[src/rtl/reg_bus_pkg.sv]
// Shared types for the register-bus arbiter: width defaults, FSM states, slice helper.
package reg_bus_pkg;

    localparam int DEF_ADDR_W = 4;
    localparam int DEF_DATA_W = 8;

    typedef enum logic [1:0] {
        IDLE  = 2'd0,
        WRITE = 2'd1,
        READ  = 2'd2
    } arb_state_e;

    // Low bit of element idx inside a packed vector of width-bit elements.
    function automatic int slice_lo(input int idx, input int width);
        return idx * width;
    endfunction

endpackage

[src/rtl/reg_bus_arbiter_if.sv]
// Requester and peripheral signals of the register-bus arbiter; the arbiter uses the slave view,
// the requesters/peripheral environment uses the master view.
interface reg_bus_arbiter_if
    import reg_bus_pkg::*;
#(
    parameter int NREQ   = 2,
    parameter int ADDR_W = DEF_ADDR_W,
    parameter int DATA_W = DEF_DATA_W
);

    logic [NREQ-1:0]        req;
    logic [NREQ-1:0]        req_we;
    logic [NREQ*ADDR_W-1:0] req_addr;
    logic [NREQ*DATA_W-1:0] req_wdata;
    logic [NREQ-1:0]        gnt;
    logic [DATA_W-1:0]      rdata;
    logic [NREQ-1:0]        rvalid;
    logic [ADDR_W-1:0]      address;
    logic [DATA_W-1:0]      data_in;
    logic                   data_write;
    logic [DATA_W-1:0]      data_out;

    modport slave (
        input  req, req_we, req_addr, req_wdata, data_out,
        output gnt, rdata, rvalid, address, data_in, data_write
    );

    modport master (
        output req, req_we, req_addr, req_wdata, data_out,
        input  gnt, rdata, rvalid, address, data_in, data_write
    );

endinterface

[src/rtl/reg_bus_arbiter_rr_pick.sv]
// Combinational round-robin picker: first eligible requester at or after ptr_i, wrapping.
// Requesters flagged in excl_i are skipped for this decision.
module rr_pick #(
    parameter int NREQ  = 2,
    parameter int PTR_W = 1
) (
    input  logic [NREQ-1:0]  req_i,
    input  logic [PTR_W-1:0] ptr_i,
    input  logic [NREQ-1:0]  excl_i,
    output logic [NREQ-1:0]  win_o,
    output logic             any_o
);

    logic [NREQ-1:0] elig;
    logic [NREQ-1:0] win_c;
    logic            found_c;
    int              idx;

    always_comb begin
        elig    = req_i & ~excl_i;
        win_c   = '0;
        found_c = 1'b0;
        idx     = 0;
        for (int off = 0; off < NREQ; off++) begin
            idx = int'(ptr_i) + off;
            if (idx >= NREQ) begin
                idx = idx - NREQ;
            end
            if (!found_c && elig[idx]) begin
                win_c[idx] = 1'b1;
                found_c    = 1'b1;
            end
        end
    end

    assign win_o = win_c;
    assign any_o = found_c;

endmodule

[src/rtl/reg_bus_arbiter.sv]
// Round-robin register-bus arbiter; write strobe+gnt at T+1, read rdata+gnt+rvalid at T+2.
// Backpressure: requesters hold req until their one-cycle gnt; all outputs registered.
module reg_bus_arbiter
    import reg_bus_pkg::*;
#(
    parameter int NREQ   = 2,
    parameter int ADDR_W = DEF_ADDR_W,
    parameter int DATA_W = DEF_DATA_W
) (
    input  logic              clk,
    input  logic              rst,
    reg_bus_arbiter_if.slave  bus
);

    localparam int PTR_W = (NREQ > 1) ? $clog2(NREQ) : 1;

    arb_state_e        state_q, state_d;
    logic [PTR_W-1:0]  ptr_q, ptr_d;
    logic [NREQ-1:0]   owner_q, owner_d;
    logic [ADDR_W-1:0] address_q, address_d;
    logic [DATA_W-1:0] data_in_q, data_in_d;
    logic              data_write_q, data_write_d;
    logic [DATA_W-1:0] rdata_q, rdata_d;
    logic [NREQ-1:0]   gnt_q, gnt_d;
    logic [NREQ-1:0]   rvalid_q, rvalid_d;

    logic [NREQ-1:0]   pick_win;
    logic              pick_any;
    int                win_idx;

    // A read completing this cycle shows its gnt; that requester may not win again until it drops req.
    rr_pick #(
        .NREQ  (NREQ),
        .PTR_W (PTR_W)
    ) u_pick (
        .req_i  (bus.req),
        .ptr_i  (ptr_q),
        .excl_i (gnt_q),
        .win_o  (pick_win),
        .any_o  (pick_any)
    );

    always_comb begin
        win_idx      = 0;
        for (int i = 0; i < NREQ; i++) begin
            if (pick_win[i]) begin
                win_idx = i;
            end
        end

        state_d      = state_q;
        ptr_d        = ptr_q;
        owner_d      = owner_q;
        address_d    = address_q;
        data_in_d    = data_in_q;
        data_write_d = 1'b0;
        rdata_d      = rdata_q;
        gnt_d        = '0;
        rvalid_d     = '0;

        case (state_q)
            IDLE: begin
                if (pick_any) begin
                    owner_d   = pick_win;
                    address_d = bus.req_addr[slice_lo(win_idx, ADDR_W) +: ADDR_W];
                    data_in_d = bus.req_wdata[slice_lo(win_idx, DATA_W) +: DATA_W];
                    ptr_d     = (win_idx == NREQ - 1) ? '0 : PTR_W'(win_idx + 1);
                    if (bus.req_we[win_idx]) begin
                        state_d      = WRITE;
                        data_write_d = 1'b1;
                        gnt_d        = pick_win;
                    end else begin
                        state_d = READ;
                    end
                end
            end
            WRITE: begin
                state_d = IDLE;
            end
            READ: begin
                rdata_d  = bus.data_out;
                gnt_d    = owner_q;
                rvalid_d = owner_q;
                state_d  = IDLE;
            end
            default: begin
                state_d = IDLE;
            end
        endcase
    end

    always_ff @(posedge clk) begin
        if (rst) begin
            state_q      <= IDLE;
            ptr_q        <= '0;
            owner_q      <= '0;
            address_q    <= '0;
            data_in_q    <= '0;
            data_write_q <= 1'b0;
            rdata_q      <= '0;
            gnt_q        <= '0;
            rvalid_q     <= '0;
        end else begin
            state_q      <= state_d;
            ptr_q        <= ptr_d;
            owner_q      <= owner_d;
            address_q    <= address_d;
            data_in_q    <= data_in_d;
            data_write_q <= data_write_d;
            rdata_q      <= rdata_d;
            gnt_q        <= gnt_d;
            rvalid_q     <= rvalid_d;
        end
    end

    assign bus.gnt        = gnt_q;
    assign bus.rvalid     = rvalid_q;
    assign bus.rdata      = rdata_q;
    assign bus.address    = address_q;
    assign bus.data_in    = data_in_q;
    assign bus.data_write = data_write_q;

endmodule

[src/flat_wrapper.sv]
// flat-port wrapper written by rule: the top's interface ports become plain ports
module reg_bus_arbiter_flat import reg_bus_pkg::*;
#(
    parameter int NREQ   = 2,
    parameter int ADDR_W = DEF_ADDR_W,
    parameter int DATA_W = DEF_DATA_W
)
  (clk, rst, bus_req, bus_req_we, bus_req_addr, bus_req_wdata, bus_data_out, bus_gnt, bus_rdata, bus_rvalid, bus_address, bus_data_in, bus_data_write);
  reg_bus_arbiter_if #(.NREQ(NREQ), .ADDR_W(ADDR_W), .DATA_W(DATA_W)) bus_i ();
  input  logic clk;
  input  logic rst;
  input wire logic [$bits(bus_i.req)-1:0] bus_req;
  input wire logic [$bits(bus_i.req_we)-1:0] bus_req_we;
  input wire logic [$bits(bus_i.req_addr)-1:0] bus_req_addr;
  input wire logic [$bits(bus_i.req_wdata)-1:0] bus_req_wdata;
  input wire logic [$bits(bus_i.data_out)-1:0] bus_data_out;
  output wire logic [$bits(bus_i.gnt)-1:0] bus_gnt;
  output wire logic [$bits(bus_i.rdata)-1:0] bus_rdata;
  output wire logic [$bits(bus_i.rvalid)-1:0] bus_rvalid;
  output wire logic [$bits(bus_i.address)-1:0] bus_address;
  output wire logic [$bits(bus_i.data_in)-1:0] bus_data_in;
  output wire logic [$bits(bus_i.data_write)-1:0] bus_data_write;
  assign bus_i.req = bus_req;
  assign bus_i.req_we = bus_req_we;
  assign bus_i.req_addr = bus_req_addr;
  assign bus_i.req_wdata = bus_req_wdata;
  assign bus_i.data_out = bus_data_out;
  assign bus_gnt = bus_i.gnt;
  assign bus_rdata = bus_i.rdata;
  assign bus_rvalid = bus_i.rvalid;
  assign bus_address = bus_i.address;
  assign bus_data_in = bus_i.data_in;
  assign bus_data_write = bus_i.data_write;
  reg_bus_arbiter #(.NREQ(NREQ), .ADDR_W(ADDR_W), .DATA_W(DATA_W)) u_core (.clk(clk), .rst(rst), .bus(bus_i));
endmodule
[config.mk]
export PLATFORM = ihp-sg13g2
export DESIGN_NAME = reg_bus_arbiter_flat
export DESIGN_NICKNAME = d
export VERILOG_FILES = /design/src/rtl/reg_bus_pkg.sv /design/src/rtl/reg_bus_arbiter_if.sv /design/src/rtl/reg_bus_arbiter_rr_pick.sv /design/src/rtl/reg_bus_arbiter.sv /design/src/flat_wrapper.sv
export SDC_FILE = /design/constraint.sdc
export NUM_CORES = 1
export LEC_CHECK = 0
export BUFFER_PORTS_ARGS = -buffer_cell sg13g2_buf_4
export CORE_MARGIN = 20
export CORE_UTILIZATION = 52
export DETAILED_ROUTE_END_ITERATION = 16
export PLACE_DENSITY = 0.92
export SETUP_SLACK_MARGIN = 0.15
export SYNTH_ARGS = -nofsm -noshare
export SYNTH_HDL_FRONTEND = slang
export SYNTH_SLANG_ARGS = --single-unit
[constraint.sdc]
create_clock -name clk -period 1.88 [get_ports clk]
set_clock_uncertainty 0.1 [all_clocks]
set_input_delay 0.094 -clock clk [delete_from_list [all_inputs] [get_ports clk]]
set_output_delay 0.094 -clock clk [all_outputs]
set_load 0.02 [all_outputs]
==> flow_summary.yaml <==
placed_design:
  gp_congestion: 0.596
  dp_hpwl_um: 4870
  placed_area_um2: 3580
  port_buffers: 62
worst_setup_path:
  cp_max_fo: 8
  criticalPathCategory: "in -> reg"
  slowest_stage: "nor3_1"
  worst_ep_arrival_time_ps: 1920
  worstPathRequired_ps: 1910
  cp-endpoint: "u_core.bus.data_in[5]"
  r2r-start: "u_core.state_q[1]"
  critPathLaunch: "rst"
  rr_worst_depth: 6
  cp-start-kind: "primary input"
  max_stage_delay_ps: 460
  cp_cell_sequence: "dlygate4sd3_1 > buf_4 > buf_1 > nor3_1 > nand3_1 > nand3_1 > dlygate4sd3_1"
  regToRegSetupSlack_ps: 190
  regToRegEndpoint: "u_core.bus.data_in[2]"
  end_kind: "flip-flop"
sta:
  finalHoldViolations: 0
  drv_fanout: 0
  slew_headroom_pct: 79.5
  fmax_mhz: 531
  setup_ws_ps: -4.17
  fin_crit_sh_pct: 100
  grt_setup_unrepaired: "true"
  tightest_slew_ps: 514
  drv_slew: 0
  final-setup-viol-count: 1
  fin_crit_ps: 1880
synth:
  synthFlopType: "dfrbpq_1"
  synthDominantCellAreaShare_pct: 59.7
  synthTopCellsByArea: "dfrbpq_1, nand3_1, nand2_1"
  syn_area_um2: 2460
  ys_seq_elements: 30
  ys_types: 22
  yosys.area.top_type: "dfrbpq_1"
  syn-instance-count: 144
  synthMostInstantiatedCell: "nand3_1"
  synthTopCellsByCount: "nand3_1, dfrbpq_1, nand2_1, a21oi_1, buf_2"
  synth_seq_area_share_pct: 59.7
  syn_area_per_cell_um2: 17.1
  ys.warnings.count: 1
cts:
  clock_sinks: 30
  clockBufferDepth: 2
  clk_latency_ps: 250
  htree_levels: 3
  cts_root_buffer: "buf_2"
  postCtsSetupRepairBufs: 0
  cts_buffers: 9
  clk_pin_slew_ps: 60
  cts_tree: "built"
power_and_ir_drop:
  p_per_area_nw_per_um2: 363
  pwr-share-clk_pct: 17.8
  sequentialPowerShare_pct: 61.9
  switchingPower_mw: 0.366
  swShare_pct: 23.7
  leakagePower_nw: 66.4
  total_power_mw: 1.55
  ir_worst_vdd_mv: 3.04
  intPower_mw: 1.18
  power_frac_comb_pct: 20.4
route:
  first_pass_iters: 4
  route.detailed.drc: 0
  antenna_left: 0
  vias: 1900
  post_drt_wl_per_cell_um: 39.1
  drtIter0Drc: 315
  viasPerCell: 6.69
  routed_wl_um: 11100
die:
  nWellTaps: 0
  ios: 63
  die_area_um2: 11800
  row_count: 17
  die_h_um: 109
  core_um2: 4380
  die_x_um: 109
  start_util_pct: 56.2
grt:
  grt_use_metal3_pct: 15.0
  grt_max_degree: 9
  grt-busiest-layer: "Metal2"
  grt-ovfl-total: 0
  grt_use_metal2_pct: 30.3
  grtUsageTotal_pct: 11.1
  grt_pass1_wl_um: 13700
  antenna_found_initial: 0
  use_metal4_pct: 1.45
  grt_pass1_vias: 1750
final_layout:
  nNetsFinal: 322
  antenna_cells: 0
  fill_cells: 45
  fin_area_um2: 4260
  area_growth_pct: 73.0
  post-route-util_pct: 97.2
  drive_above_1_share_pct: 26.8
outcome:
  violations: "negative setup slack"
  status: "finished with violations"
job:
  cap_violations: 0
worst_hold_path:
  min_path_type: "in -> reg"
==> layout by cell type, fill, tap and decap left out, types with 2 or more instances in the layout <==
master and instances:
nor2_1 3, tiehi 30, buf_2 10, and2_1 2, nor3_1 5, dlygate4sd3_1 35, dfrbpq_1 30, nand2_1 29
nand2b_1 3, nor2b_1 3, inv_1 4, buf_4 62, nand3_1 37, a21oi_1 11, buf_1 9
==> metal layers <==
metal | vias to the layer above | wire, um | part of all wire [%]
Metal1 | 765 | - | -
Metal2 | 904 | 5070 | 46
Metal3 | 222 | 4080 | 37
Metal4 | 9 | 1920 | 17
Metal5 | - | 25 | 0.23
==> what timing repair did <==
| action | 4_1_cts | 5_1_grt |
|---|---|---|
| endpoints found under the setup margin | 0 | 1 |
| hold buffers | 35 | 0 |
| hold endpoints to repair | 23 | 0 |
| resized for setup | 0 | 4 |
==> worst min-delay path by stage <==
| stage | cells after the start | start | endpoint |
|---|---|---|---|
| CTS | 4 | bus_req[1] | u_core.ptr_q |
| finish | 5 | bus_req[1] | u_core.bus.gnt[1] |
| detailed placement | 2 | rst | u_core.bus.rvalid[0] |
| global route | 5 | bus_req[1] | u_core.bus.gnt[1] |
| floorplan | 2 | bus_data_out[0] | u_core.bus.rdata[0] |
| global placement | 2 | rst | u_core.bus.rvalid[0] |
==> through the flow <==
step / hold WS (ps) / setup WS [ps] / setup TNS (ps) / std cells
floorplan: 99.8 / 863 / 0 / 173
global placement: 132 / 688 / 0 / 238
detailed placement: 136 / 648 / 0 / 238
CTS: 91.9 / 181 / 0 / 284
global route: 107 / -32.2 / -32.2 / 284
finish: 111 / -4.17 / -4.17 / 284
==> flip-flops by register name, indices dropped and copies added (netlist names), 2 cells and up <==
register            cells
u_core.owner_q          2
u_core.bus.data_in      8
u_core.bus.address      4
u_core.bus.rvalid       2
u_core.bus.rdata        8
u_core.state_q          2
u_core.bus.gnt          2
==> final cells by class <==
class                      instances  area, um^2  area share, %
inverter                           3        18.1          0.426
clock buffer                       9        81.6           1.92
sequential                        30        1470           34.5
tie                               30         218           5.12
multi-input combinational        103         913           21.4
timing repair buffer             107        1550           36.3
clock inverter                     2        10.9          0.256
==> cell families (layout without fill, tap and decap cells) <==
group,count (synthesis),after routing,share of synthesized area [%]
AOI/OAI and AO/OA,14,14,5.23
other,1,30,0.295
muxes,1,1,0.737
buffers and inverters,10,121,3.17
and+or+nand+nor,88,88,30.8
DFF,30,30,59.7
==> worst max-delay path, delay by kind of cell <==
family / cells / cell delay [ps]
buffers and inverters: 4 / 1030
AND/OR/NAND/NOR: 3 / 800
==> power by group through the flow <==
stage	Combinational, mW	Clock (mW)	Sequential, mW
floorplan	0.0793	0	0.983
global placement	0.215	0	0.962
detailed placement	0.220	0	0.964
CTS	0.273	0.240	0.952
global route	0.330	0.291	0.959
finish	0.315	0.275	0.957
Note: power is estimated with default switching activity, not from simulation.
